`src/rtl/control_signals.sv`:
```
// Shared decode definitions: RV32I opcodes, ALU control ops, immediate kinds and decoded payload.
package control_signals;

   localparam int unsigned DATA_W   = 32;
   localparam int unsigned OPC_W    = 7;
   localparam int unsigned ALU_OP_W = 4;
   localparam int unsigned REG_W    = 5;

   localparam logic [OPC_W-1:0] OPC_OP     = 7'b0110011;
   localparam logic [OPC_W-1:0] OPC_OP_IMM = 7'b0010011;
   localparam logic [OPC_W-1:0] OPC_LUI    = 7'b0110111;
   localparam logic [OPC_W-1:0] OPC_AUIPC  = 7'b0010111;
   localparam logic [OPC_W-1:0] OPC_JAL    = 7'b1101111;
   localparam logic [OPC_W-1:0] OPC_JALR   = 7'b1100111;
   localparam logic [OPC_W-1:0] OPC_LOAD   = 7'b0000011;
   localparam logic [OPC_W-1:0] OPC_STORE  = 7'b0100011;
   localparam logic [OPC_W-1:0] OPC_BRANCH = 7'b1100011;

   typedef enum logic [ALU_OP_W-1:0] {
      ALU_ADD      = 4'd0,
      ALU_SUB      = 4'd1,
      ALU_SHIFT_LL = 4'd2,
      ALU_SLT      = 4'd3,
      ALU_SLTU     = 4'd4,
      ALU_XOR      = 4'd5,
      ALU_SHIFT_RL = 4'd6,
      ALU_SHIFT_RA = 4'd7,
      ALU_OR       = 4'd8,
      ALU_AND      = 4'd9,
      ALU_PASS_B   = 4'd10,
      ALU_PC_INC   = 4'd11
   } alu_cntrl_t;

   typedef enum logic [1:0] {IMM_I, IMM_S, IMM_U, IMM_NONE} ImmType;

   typedef struct packed {
      logic [ALU_OP_W-1:0] alu_op;
      logic [DATA_W-1:0]   op_a;
      logic [DATA_W-1:0]   op_b;
      logic [REG_W-1:0]    rd;
      logic                wb_en;
   } dec_t;

   // funct3 plus the alternate bit (instr[30]) to the register/immediate arithmetic op
   function automatic alu_cntrl_t arith_op(input logic [2:0] funct3, input logic alt);
      alu_cntrl_t op;
      case (funct3)
         3'b000:  op = alt ? ALU_SUB : ALU_ADD;
         3'b001:  op = ALU_SHIFT_LL;
         3'b010:  op = ALU_SLT;
         3'b011:  op = ALU_SLTU;
         3'b100:  op = ALU_XOR;
         3'b101:  op = alt ? ALU_SHIFT_RA : ALU_SHIFT_RL;
         3'b110:  op = ALU_OR;
         default: op = ALU_AND;
      endcase
      return op;
   endfunction

endpackage

```
`src/rtl/imm_gen.sv`:
```
// Combinational RV32I immediate builder; all immediates sign-extend from instr[31].
module imm_gen
   import control_signals::*;
(
   input  logic [DATA_W-1:0] instr,
   input  ImmType            imm_type,
   output logic [DATA_W-1:0] imm_c
);

   always_comb begin
      imm_c = '0;
      case (imm_type)
         IMM_I:   imm_c = {{20{instr[31]}}, instr[31:20]};
         IMM_S:   imm_c = {{20{instr[31]}}, instr[31:25], instr[11:7]};
         IMM_U:   imm_c = {instr[31:12], 12'b0};
         default: imm_c = '0;
      endcase
   end

endmodule

```
`src/rtl/alu_decode_stage.sv`:
```
// Registered RV32I decode stage producing alu_op and both ALU operands behind a valid/ready register.
// Optional ALU_DECODE_ILLEGAL_EN adds the illegal flag and a saturating illegal-instruction counter.
module alu_decode_stage
   import control_signals::*;
#(
   parameter int unsigned XLEN   = 32,
   parameter alu_cntrl_t  RST_OP = ALU_ADD
) (
   input  logic                clk,
   input  logic                rst_n,
   input  logic                in_valid,
   output logic                in_ready,
   input  logic [XLEN-1:0]     instr,
   input  logic [XLEN-1:0]     pc,
   input  logic [XLEN-1:0]     rs1_data,
   input  logic [XLEN-1:0]     rs2_data,
   output logic                out_valid,
   input  logic                out_ready,
   output logic [ALU_OP_W-1:0] alu_op,
   output logic [XLEN-1:0]     op_a,
   output logic [XLEN-1:0]     op_b,
   output logic [REG_W-1:0]    rd,
   output logic                wb_en
`ifdef ALU_DECODE_ILLEGAL_EN
   ,
   output logic                illegal,
   output logic [15:0]         illegal_cnt
`endif
);

   localparam int unsigned CNT_W = 16;

   logic [OPC_W-1:0] opcode;
   logic [2:0]       funct3;
   logic [6:0]       funct7;
   logic [REG_W-1:0] rd_f;
   logic             is_shift;
   ImmType           imm_type;
   logic [XLEN-1:0]  imm;
   dec_t             dec;
   logic             bad;
   logic             in_fire;
   logic             out_fire;

   assign opcode   = instr[6:0];
   assign funct3   = instr[14:12];
   assign funct7   = instr[31:25];
   assign rd_f     = instr[11:7];
   assign is_shift = (funct3 == 3'b001) || (funct3 == 3'b101);

   assign in_ready = !out_valid || out_ready;
   assign in_fire  = in_valid && in_ready;
   assign out_fire = out_valid && out_ready;

   // Immediate kind depends on opcode only
   always_comb begin
      imm_type = IMM_NONE;
      case (opcode)
         OPC_OP_IMM, OPC_LOAD: imm_type = IMM_I;
         OPC_STORE:            imm_type = IMM_S;
         OPC_LUI, OPC_AUIPC:   imm_type = IMM_U;
         default:              imm_type = IMM_NONE;
      endcase
   end

   imm_gen u_imm_gen (
      .instr    (instr),
      .imm_type (imm_type),
      .imm_c    (imm)
   );

   always_comb begin
      dec        = '0;
      dec.alu_op = RST_OP;
      bad        = 1'b0;
      case (opcode)
         OPC_OP: begin
            bad = !((funct7 == 7'b0000000) ||
                    ((funct7 == 7'b0100000) && ((funct3 == 3'b000) || (funct3 == 3'b101))));
            dec.alu_op = arith_op(funct3, funct7[5]);
            dec.op_a   = rs1_data;
            dec.op_b   = rs2_data;
            dec.rd     = rd_f;
            dec.wb_en  = 1'b1;
         end
         OPC_OP_IMM: begin
            // SUB has no immediate form; instr[30] only matters for the right shift
            bad = ((funct3 == 3'b001) && (funct7 != 7'b0000000)) ||
                  ((funct3 == 3'b101) && (funct7 != 7'b0000000) && (funct7 != 7'b0100000));
            dec.alu_op = arith_op(funct3, (funct3 == 3'b101) && funct7[5]);
            dec.op_a   = rs1_data;
            dec.op_b   = is_shift ? XLEN'(imm[4:0]) : imm;
            dec.rd     = rd_f;
            dec.wb_en  = 1'b1;
         end
         OPC_LUI: begin
            dec.alu_op = ALU_PASS_B;
            dec.op_b   = imm;
            dec.rd     = rd_f;
            dec.wb_en  = 1'b1;
         end
         OPC_AUIPC: begin
            dec.alu_op = ALU_ADD;
            dec.op_a   = pc;
            dec.op_b   = imm;
            dec.rd     = rd_f;
            dec.wb_en  = 1'b1;
         end
         OPC_JAL, OPC_JALR: begin
            dec.alu_op = ALU_PC_INC;
            dec.op_a   = pc;
            dec.rd     = rd_f;
            dec.wb_en  = 1'b1;
         end
         OPC_LOAD: begin
            dec.alu_op = ALU_ADD;
            dec.op_a   = rs1_data;
            dec.op_b   = imm;
            dec.rd     = rd_f;
            dec.wb_en  = 1'b1;
         end
         OPC_STORE: begin
            dec.alu_op = ALU_ADD;
            dec.op_a   = rs1_data;
            dec.op_b   = imm;
         end
         OPC_BRANCH: begin
            dec.alu_op = ALU_SUB;
            dec.op_a   = rs1_data;
            dec.op_b   = rs2_data;
         end
         default: bad = 1'b1;
      endcase
      if (bad) begin
         dec        = '0;
         dec.alu_op = RST_OP;
      end
      if (dec.rd == '0) dec.wb_en = 1'b0;
   end

   // Output register: a new entry replaces the old one when both transfers coincide
   always_ff @(posedge clk or negedge rst_n) begin
      if (!rst_n) begin
         out_valid <= 1'b0;
         alu_op    <= RST_OP;
         op_a      <= '0;
         op_b      <= '0;
         rd        <= '0;
         wb_en     <= 1'b0;
      end else if (in_fire) begin
         out_valid <= 1'b1;
         alu_op    <= dec.alu_op;
         op_a      <= dec.op_a;
         op_b      <= dec.op_b;
         rd        <= dec.rd;
         wb_en     <= dec.wb_en;
      end else if (out_fire) begin
         out_valid <= 1'b0;
      end
   end

`ifdef ALU_DECODE_ILLEGAL_EN
   always_ff @(posedge clk or negedge rst_n) begin
      if (!rst_n) begin
         illegal     <= 1'b0;
         illegal_cnt <= '0;
      end else if (in_fire) begin
         illegal <= bad;
         if (bad && (illegal_cnt != {CNT_W{1'b1}})) illegal_cnt <= illegal_cnt + CNT_W'(1);
      end
   end
`endif

endmodule

```
`config.mk`:
```
export PLATFORM = ihp-sg13g2
export DESIGN_NAME = alu_decode_stage
export DESIGN_NICKNAME = d
export VERILOG_FILES = /design/src/rtl/control_signals.sv /design/src/rtl/imm_gen.sv /design/src/rtl/alu_decode_stage.sv
export SDC_FILE = /design/constraint.sdc
export NUM_CORES = 1
export LEC_CHECK = 0
export ABC_CLOCK_PERIOD_IN_PS = 3400
export BUFFER_PORTS_ARGS = -buffer_cell sg13g2_buf_2
export CAP_MARGIN = 25
export CORE_MARGIN = 20
export CORE_UTILIZATION = 36
export DETAILED_ROUTE_END_ITERATION = 8
export GPL_TIMING_DRIVEN = 0
export PLACE_DENSITY = 0.72
export SLEW_MARGIN = 15
export SYNTH_ARGS = -nofsm -noshare
export SYNTH_HDL_FRONTEND = slang
export SYNTH_SLANG_ARGS = --single-unit
```
`constraint.sdc`:
```
create_clock -name clk -period 3.4 [get_ports clk]
set_clock_uncertainty 0.15 [all_clocks]
set_input_delay 0.68 -clock clk [delete_from_list [all_inputs] [get_ports clk]]
set_output_delay 0.68 -clock clk [all_outputs]
set_load 0.005 [all_outputs]
```
==> impl_metrics.json, run 1 <==
{
  "status": "finished with violations",
  "violations": "fanout limit",
  "cts_htree_levels": 4,
  "cts_resized": 0,
  "cts.sinks": 75,
  "cts_buffers": 17,
  "drv_fanout": 1,
  "clk_path_buf_depth": 2,
  "vdd_ir_drop_max_uv": 2730,
  "finalHoldViolCount": 0,
  "wl_metal3_um": 11060,
  "rsz0062_at_grt": "false",
  "fin_crit_sh_pct": 64.45,
  "synth_area_um2": 8203,
  "p_seq_share_pct": 49.7,
  "worstMarginPinSlew_ns": 0.3559,
  "power.leakage_nw": 745.9,
  "routed.top_layer": "Metal4",
  "place_ws_ns": 0.9274,
  "die_y_um": 191.0,
  "tns_ns": 0,
  "setup_viol": 0,
  "fin_nets": 952,
  "drtAntennaViolNets": 0,
  "clockPowerShare_pct": 41.7,
  "hold_ws_ns": 0.1336,
  "fin_area_um2": 11280,
  "power.switching_mw": 0.4248,
  "dpl.hpwl_um": 20860,
  "fmax_mhz": 456.3,
  "synth.ff_latch_count": 75,
  "netlist_top_cells_count": "75 x dfrbpq_1, 64 x nand3_1, 62 x a21o_1",
  "reg2reg_to": "op_a[17]$_DFFE_PN0P_",
  "synth_top_cell_by_area": "dfrbpq_1",
  "cp_max_fo": 8,
  "grt_use_total_pct": 9.139,
  "required_ns": 3.43,
  "wl_metal2_um": 13200,
  "cts_tree": "done",
  "maxCapViolCount": 0,
  "hold_start": "op_b[5]$_DFFE_PN0P_",
  "cts_root_buf": "buf_8",
  "syn-num-nets": 667,
  "syn2layout_area_growth_pct": 37.51,
  "ys.flop_type": "dfrbpq_1",
  "routedWlPerCell_um": 30.62,
  "power_density_nw_per_um2": 215.5,
  "grt_max_degree": 17,
  "power_frac_comb_pct": 8.6,
  "cts_setup_buffers": 0,
  "gp_congestion": 0.5760,
  "regArea_um2": 3674,
  "place_area_um2": 10500,
  "crit_path_end_kind": "flip-flop",
  "holdCritPathClass": "flip-flop to flip-flop",
  "io_pins": 208,
  "crit_path_start": "instr[13]",
  "vias": 4851,
  "ys_warn_count": 1,
  "path_clk_slew_ns": 0.03,
  "core_area_um2": 22220,
  "num_rows": 39,
  "synth.distinct_cells": 29,
  "initial_core_util_pct": 36.92,
  "p_int_mw": 2.005,
  "wl_um": 25200,
  "reg2reg_from": "out_valid$_DFFE_PN0P_",
  "netlist_instances": 535,
  "rrSetupSlack_ns": 1.83,
  "final_max_slew_viol_count": 0,
  "crit_arrival_ns": 2.22,
  "fill_cells": 1360,
  "wl_metal4_um": 944,
  "setup_slack_ns": 1.209,
  "die_width_um": 191.0,
  "firstDrtPassIters": 4,
  "synth_top_area_share_pct": 44.80,
  "maxSlewHeadroom_pct": 85.81,
  "whs_path_depth": 2,
  "power.share.switching_pct": 17.48,
  "drtIter0Drc": 227,
  "holdPathEnd": "op_b[5]$_DFFE_PN0P_",
  "crit_type": "input pin to flip-flop",
  "synth.most_common_cell": "dfrbpq_1",
  "ys_seq_area_share_pct": 44.80,
  "grt_pass1_wl_um": 36380,
  "multi_input_area_um2": 3963,
  "drive_gt1_share_pct": 30.50,
  "viasPerCell": 5.894,
  "drc": 0,
  "grt_pass1_vias": 5108,
  "synth.avg_cell_area_um2": 15.33,
  "finalCriticalPeriod_ns": 2.191,
  "ys_top_cells_by_area": "dfrbpq_1 45%, a21o_1 9.6%, nand3_1 7.1%, and2_1 6.5%, a21oi_1 6.4%",
  "taps": 0,
  "dieArea_um2": 36460,
  "cts_hold_buffers": 0,
  "clk_latency_ns": 0.29,
  "port-buffer-count": 204,
  "post-route-util_pct": 50.77,
  "grt_overflow_total": 0,
  "antenna_found_initial": 0,
  "worstRegToRegCells": 8,
  "n_antenna_cell": 0,
  "startpoint_type": "input pin"
}
[metal layers]
| metal | vias to the layer above | GRT usage, % |
|---|---|---|
| Metal5 | - | 0 |
| Metal2 | 2211 | 23.09 |
| Metal3 | 108 | 14.24 |
| Metal1 | 2532 | - |
| Metal4 | 0 | 0.2843 |
[through the flow]
step | total power [mW] | cells
global placement | 1.410 | 739
CTS | 2.446 | 823
detailed placement | 1.428 | 801
finish | 2.431 | 823
floorplan | 1.307 | 535
global route | 2.505 | 823
[power groups by stage]
| stage | Sequential (mW) | Combinational, mW | Clock [mW] |
|---|---|---|---|
| global placement | 1.22 | 0.191 | 0 |
| finish | 1.21 | 0.210 | 1.01 |
| global route | 1.21 | 0.230 | 1.07 |
| detailed placement | 1.22 | 0.210 | 0 |
| floorplan | 1.22 | 0.0876 | 0 |
| CTS | 1.21 | 0.211 | 1.03 |
[cell usage in the layout, fill, tap and decap left out]
cell type    n
inv_1       19
nand3_1     64
o21ai_1     18
buf_4        4
or3_1        4
a21oi_1     58
nor2_2       1
nor3_1       4
buf_8        3
a21o_1      62
nand3b_1     1
or4_1        1
nor2b_1      9
mux2_1      10
nor4_1      12
or2_1       15
nor4_2       1
buf_1       90
nor2_1       8
nand4_1      1
xnor2_1      1
nand2_2      1
buf_16      16
buf_2      224
nand2b_1     6
a22oi_1     36
and2_1      59
nand2_1     19
dfrbpq_1    75
a21oi_2      1
[cell type report]
cell class	count	area share, %
Clock buffer	17	6.643
Inverter	14	0.6756
Clock inverter	5	0.2413
Timing Repair Buffer	266	20.40
Buffer	54	4.343
Multi-Input combinational cell	392	35.13
Sequential cell	75	32.57
[logic make-up (layout without fill, tap and decap cells)]
group           count (synthesis)  in the layout  share of synthesized area, %
compound gates                175            175                         22.95
xor+xnor                        1              1                        0.1770
buf+inv                        68            356                         6.902
flops                          75             75                         44.80
mux                            10             10                         2.212
simple gates                  206            206                         22.96
[sequential cells by signal (all words and copies together), names as in the netlist]
signal     cells
wb_en          1
rd             5
op_b          32
op_a          32
alu_op         4
out_valid      1
[worst max path at each step]
stage,endpoint,cells past startpoint,slack (ns)
5_1_grt,op_b[30]$_DFFE_PN0P_,13,1.09
6_report,op_b[30]$_DFFE_PN0P_,13,1.21
4_1_cts,op_b[30]$_DFFE_PN0P_,13,1.23
2_1_floorplan,rd[0]$_DFFE_PN0P_,8,1.59
3_3_place_gp,op_a[25]$_DFFE_PN0P_,9,1.19
3_5_place_dp,op_b[30]$_DFFE_PN0P_,13,0.93
[critical path, stage by stage]
cell and delay [ns]:
buf_2 0.06, buf_1 0.14, nor2b_1 0.13, o21ai_1 0.09, buf_2 0.08, buf_1 0.14
nand2_1 0.07, buf_4 0.10, buf_1 0.16, buf_4 0.15, buf_1 0.15, a21oi_1 0.13
a21o_1 0.14
(Power assumes the default switching activity.)
==> inputs of run 2 (changes only) <==
ABC_CLOCK_PERIOD_IN_PS = 1900   (was 3400)
PLACE_DENSITY = 0.74   (was 0.72)
clock period = 1.9 ns   (was 3.4 ns; I/O delays follow)
==> impl_metrics.json, run 2 (synthesized netlist as in run 1, its figures left out) <==
{
  "grt_pass1_wl_um": 36870,
  "layout_commonest_cell": "buf_2",
  "firstDrtPassIters": 4,
  "setup_slack_ns": 0.1633,
  "violations": "fanout limit",
  "grt_overflow_total": 0,
  "path_clk_slew_ns": 0.03,
  "worstRegToRegCells": 8,
  "cts_tree": "done",
  "dpl.hpwl_um": 20670,
  "dp.cells": 800,
  "maxSlewHeadroom_pct": 88.57,
  "reg2reg_to": "op_b[17]$_DFFE_PN0P_",
  "clk_latency_ns": 0.29,
  "cts_htree_levels": 4,
  "crit_type": "input pin to flip-flop",
  "grt_max_degree": 17,
  "cts_root_buf": "buf_8",
  "crit_arrival_ns": 1.77,
  "fin_crit_sh_pct": 91.41,
  "vias": 4905,
  "gp_congestion": 0.5690,
  "core_area_um2": 22220,
  "crit_path_end_kind": "flip-flop",
  "maxCapViolCount": 0,
  "place_area_um2": 10500,
  "grt_use_total_pct": 9.121,
  "finalCriticalPeriod_ns": 1.737,
  "die_width_um": 191.0,
  "num_rows": 39,
  "cts_buffers": 17,
  "drtAntennaViolNets": 0,
  "most-common-layout-cells": "224 x buf_2, 89 x buf_1, 75 x dfrbpq_1, 64 x nand3_1, 62 x a21o_1",
  "n_antenna_cell": 0,
  "power_density_nw_per_um2": 386.3,
  "whs_path_depth": 2,
  "layout.cells.non_filler": 822,
  "fin_area_um2": 11280,
  "port-buffer-count": 204,
  "holdCritPathClass": "input pin to flip-flop",
  "setup_viol": 0,
  "drv_fanout": 1,
  "drc": 0,
  "cts_hold_buffers": 0,
  "drtIter0Drc": 220,
  "rrSetupSlack_ns": 0.40,
  "wl_um": 24940,
  "place_ws_ns": -0.2086,
  "clk_path_buf_depth": 2,
  "worstMarginPinSlew_ns": 0.2866,
  "post-route-util_pct": 50.75,
  "power.leakage_nw": 742.7,
  "fin_nets": 951,
  "io_pins": 208,
  "final_max_slew_viol_count": 0,
  "finalPower_mw": 4.356,
  "finalHoldViolCount": 0,
  "fill_cells": 1358,
  "reg2reg_from": "out_valid$_DFFE_PN0P_",
  "hold_start": "in_valid",
  "vdd_ir_drop_max_uv": 6493,
  "grt_pass1_vias": 5175,
  "drive_gt1_share_pct": 30.66,
  "syn2layout_area_growth_pct": 37.47,
  "startpoint_type": "input pin",
  "antenna_found_initial": 0,
  "cts_setup_buffers": 0,
  "dieArea_um2": 36460,
  "fmax_mhz": 575.8,
  "reg_top3": "op_a: 32 flops, op_b: 32 flops, rd: 5 flops",
  "routedWlPerCell_um": 30.34,
  "viasPerCell": 5.967,
  "status": "finished with violations",
  "cp_max_fo": 8,
  "taps": 0,
  "initial_core_util_pct": 36.92,
  "holdPathEnd": "out_valid$_DFFE_PN0P_",
  "die_y_um": 191.0,
  "cts.sinks": 75,
  "rsz0062_at_grt": "false",
  "required_ns": 1.94
}
## run 2: cell types whose count changed in the layout (fill, tap and decap cells not counted), sizes merged
cell	delta
buf	-1
## run 2: cell type report
type | instances | area (um^2) | area share, %
repair buffers | 265 | 2293 | 20.34
multi-input cells | 392 | 3966 | 35.17
clock buffers | 17 | 749.3 | 6.645
flip-flops and latches | 75 | 3674 | 32.58
plain buffers | 54 | 489.9 | 4.344
clock inverters | 5 | 27.22 | 0.2414
inverters | 14 | 76.20 | 0.6758
## run 2: what timing repair did
| item | in CTS | in global routing |
|---|---|---|
| endpoints found under the setup margin | 0 | 5 |
| resized for setup | 0 | 1 |
| hold endpoints to repair | 0 | 0 |
## run 2: critical path, stage by stage
cell,delay [ns]
buf_2,0.08
nor4_1,0.22
a22oi_1,0.13
or3_1,0.16
buf_2,0.11
a21oi_2,0.15
buf_4,0.16
buf_8,0.08
buf_1,0.15
a21o_1,0.14
## run 2: worst max-delay path by stage
| stage | from | end | slack (ns) | cells after the start |
|---|---|---|---|---|
| 2_1_floorplan | instr[31] | rd[0]$_DFFE_PN0P_ | 0.39 | 8 |
| 3_3_place_gp | instr[31] | op_a[25]$_DFFE_PN0P_ | -0.01 | 9 |
| 3_5_place_dp | instr[0] | op_a[25]$_DFFE_PN0P_ | -0.21 | 10 |
| 4_1_cts | instr[0] | op_a[25]$_DFFE_PN0P_ | 0.1 | 10 |
| 5_1_grt | instr[31] | op_a[18]$_DFFE_PN0P_ | 0.07 | 10 |
| 6_report | instr[31] | op_a[24]$_DFFE_PN0P_ | 0.16 | 10 |
## run 2: per-stage QoR
stage / TNS [ns] / hold slack, ns
after global placement: -0.1812 / 0.1216
after global routing: 0 / 0.08964
after floorplan: 0 / 0.1197
after detailed placement: -7.719 / 0.1245
after CTS: 0 / 0.08538
final: 0 / 0.1041
## run 2: power breakdown
group	switching [mW]	internal, mW
registers	0.00488	2.16
clock network	0.553	1.27
logic	0.209	0.165
## run 2: metal layers
layer,wire length [um],GRT usage (%),vias up
Metal4,1048,0.09889,0
Metal5,0,0,-
Metal2,13040,23.30,2250
Metal3,10860,14.16,125
Metal1,-,-,2530
==> inputs of run 3 (changes only) <==
PLACE_DENSITY = 0.76   (was 0.74)
SYNTH_HIERARCHICAL = 1   (was not set)
==> impl_metrics.json, run 3 <==
{
  "synth_area_um2": 7370,
  "ys_seq_area_share_pct": 49.87,
  "clockPowerShare_pct": 42.7,
  "crit_path_end_kind": "flip-flop",
  "initial_core_util_pct": 36.96,
  "drv_fanout": 1,
  "clk_latency_ns": 0.28,
  "path_clk_slew_ns": 0.03,
  "place_area_um2": 9580,
  "syn2layout_area_growth_pct": 41.75,
  "num_rows": 37,
  "maxSlewHeadroom_pct": 83.11,
  "cts_tree": "done",
  "synth.distinct_cells": 27,
  "startpoint_type": "input pin",
  "most-common-layout-cells": "229 x buf_2, 77 x nand2_1, 75 x dfrbpq_1, 72 x o21ai_1, 67 x a22oi_1",
  "vdd_ir_drop_max_uv": 9642,
  "power_frac_comb_pct": 6.4,
  "antenna_found_initial": 0,
  "maxCapViolCount": 0,
  "routedWlPerCell_um": 32.33,
  "cts.sinks": 75,
  "ys_warn_count": 4,
  "taps": 0,
  "synth_top_area_share_pct": 49.87,
  "synth_top_cell_by_area": "dfrbpq_1",
  "crit_top_cell": "buf_2",
  "drtIter0Drc": 301,
  "wl_metal2_um": 12210,
  "layout.cells.non_filler": 733,
  "required_ns": 1.93,
  "finalPower_mw": 4.232,
  "grt_pass1_vias": 4587,
  "synth.ff_latch_count": 75,
  "finalHoldViolCount": 0,
  "syn-num-nets": 584,
  "power.switching_mw": 0.6856,
  "firstDrtPassIters": 5,
  "cp_slowest_stage_delay_ns": 0.16,
  "status": "finished with violations",
  "rrSetupSlack_ns": 0.24,
  "grt_pass1_wl_um": 34450,
  "wl_metal3_um": 10340,
  "dpl.hpwl_um": 19910,
  "reg_top3": "op_a: 32 flops, op_b: 32 flops, rd: 5 flops",
  "synth_compound_area_share_pct": 24.86,
  "gp_congestion": 0.5945,
  "worstMarginPinSlew_ns": 0.4236,
  "cts_buffers": 17,
  "crit_arrival_ns": 1.82,
  "whs_path_depth": 2,
  "die_width_um": 183.1,
  "holdPathEnd": "out_valid$_DFFE_PN0P_",
  "io_pins": 208,
  "grt_use_total_pct": 9.361,
  "reg2reg_to": "op_b[2]$_DFFE_PN0P_",
  "synth_xor_area_share_pct": 0,
  "muxShareOfSynthArea_pct": 0,
  "rsz0062_at_grt": "false",
  "fin_area_um2": 10450,
  "n_antenna_cell": 0,
  "reg2reg_from": "out_valid$_DFFE_PN0P_",
  "die_y_um": 183.1,
  "holdCritPathClass": "input pin to flip-flop",
  "wl_um": 23700,
  "netlist_instances": 452,
  "crit_type": "input pin to flip-flop",
  "hold_start": "in_valid",
  "drc": 0,
  "worstRegToRegCells": 10,
  "port-buffer-count": 206,
  "vias": 4511,
  "p_int_mw": 3.546,
  "drive_gt1_share_pct": 36.43,
  "cts_root_buf": "buf_8",
  "violations": "fanout limit",
  "tns_ns": 0,
  "clk_path_buf_depth": 2,
  "grt_max_degree": 17,
  "fin_crit_sh_pct": 94.47,
  "final_max_slew_viol_count": 0,
  "p_seq_share_pct": 50.8,
  "power_density_nw_per_um2": 405.1,
  "synth.avg_cell_area_um2": 16.31,
  "wl_metal4_um": 1143,
  "viasPerCell": 6.154,
  "core_area_um2": 19940,
  "cts_htree_levels": 4,
  "dp.cells": 705,
  "synth-simple-area-share_pct": 18.08,
  "cp_cell_sequence": "buf_2 -> buf_4 -> buf_2 -> nor2_2 -> nor2b_2 -> nand2_1 -> buf_8 -> buf_2 -> nor2b_1 -> buf_2 -> buf_1 -> nand2b_1 -> a22oi_1 -> o21ai_1",
  "synth.most_common_cell": "nand2_1",
  "post-route-util_pct": 52.40,
  "power.leakage_nw": 670.1,
  "fill_cells": 1139,
  "dieArea_um2": 33520,
  "drtAntennaViolNets": 0,
  "ys_top_cells_by_area": "dfrbpq_1 50%, a22oi_1 9.9%, o21ai_1 8.9%, nand2_1 7.6%, a21o_1 4.0%",
  "ys.flop_type": "dfrbpq_1",
  "fmax_mhz": 557.1,
  "grt_overflow_total": 0,
  "cp_max_fo": 8,
  "layout_commonest_cell": "buf_2",
  "netlist_top_cells_count": "77 x nand2_1, 75 x dfrbpq_1, 72 x o21ai_1",
  "power.share.switching_pct": 16.20,
  "fin_nets": 862,
  "cp_slowest_cell": "buf_1",
  "setup_viol": 0,
  "synth_comb_area_leader": "compound AO/OA/AOI/OAI gates",
  "finalCriticalPeriod_ns": 1.795
}
## run 3: changes by cell type in the layout (fill, tap and decap cells not counted), moves of 10 or more
cell	delta
a21o_1	-39
a21oi_1	-43
a22oi_1	+31
and2_1	-48
buf_1	-34
buf_8	+10
mux2_1	-10
nand2_1	+58
nand2b_1	+11
nand3_1	-59
o21ai_1	+54
or2_1	-15
## run 3: metal layers
layer	track usage [%]	share of wire (%)	up-vias
Metal4	0.4437	4.8	0
Metal5	0	0	-
Metal3	14.59	44	165
Metal1	-	-	2248
Metal2	23.49	52	2098
## run 3: how the worst max path moves through the flow
stage,from,cells past startpoint,to
after global placement,instr[6],7,op_a[21]$_DFFE_PN0P_
after global routing,instr[6],11,op_b[2]$_DFFE_PN0P_
after CTS,instr[2],14,op_b[15]$_DFFE_PN0P_
after floorplan,instr[2],10,op_b[15]$_DFFE_PN0P_
final,instr[2],14,op_b[23]$_DFFE_PN0P_
after detailed placement,instr[2],12,op_a[24]$_DFFE_PN0P_
## run 3: timing repair
item                                    in CTS  in global routing
resized for setup                            5                  7
hold buffers                                 0                  0
setup buffers                                1                  3
pin swaps                                    0                  1
endpoints found under the setup margin      31                 34
## run 3: kinds of logic after synthesis
group | after synthesis
buffers and inverters | 44
and+or+nand+nor | 154
DFF | 75
AOI/OAI and AO/OA | 179
## run 3: critical path: cells and delay by family
| kind | cells | cell delay, ns |
|---|---|---|
| AND/OR/NAND/NOR | 5 | 0.56 |
| buffers and inverters | 7 | 0.70 |
| AO/OA/AOI/OAI | 2 | 0.16 |
## run 3: area by class of cell
| cell class | instances | area (um^2) | share of cell area, % |
|---|---|---|---|
| clock inverter | 5 | 27.22 | 0.2605 |
| multi-input combinational | 333 | 3181 | 30.44 |
| clock buffer | 17 | 749.3 | 7.173 |
| buffer | 39 | 502.6 | 4.811 |
| sequential | 75 | 3674 | 35.17 |
| timing repair buffer | 259 | 2286 | 21.88 |
| inverter | 5 | 27.22 | 0.2605 |
## run 3: per-stage QoR
stage,hold slack (ns),setup WS (ns)
2_1_floorplan,0.1200,0.3332
6_report,0.1200,0.1050
5_1_grt,0.08300,0.02408
3_5_place_dp,0.1251,-0.4456
3_3_place_gp,0.1215,0.07170
4_1_cts,0.09993,0.03579
## run 3: power by group through the flow
stage,sequential [mW],clock [mW],combinational [mW]
floorplan,2.17,0,0.0908
global placement,2.17,0,0.242
detailed placement,2.17,0,0.267
CTS,2.15,1.84,0.270
global route,2.15,1.92,0.297
finish,2.15,1.81,0.272
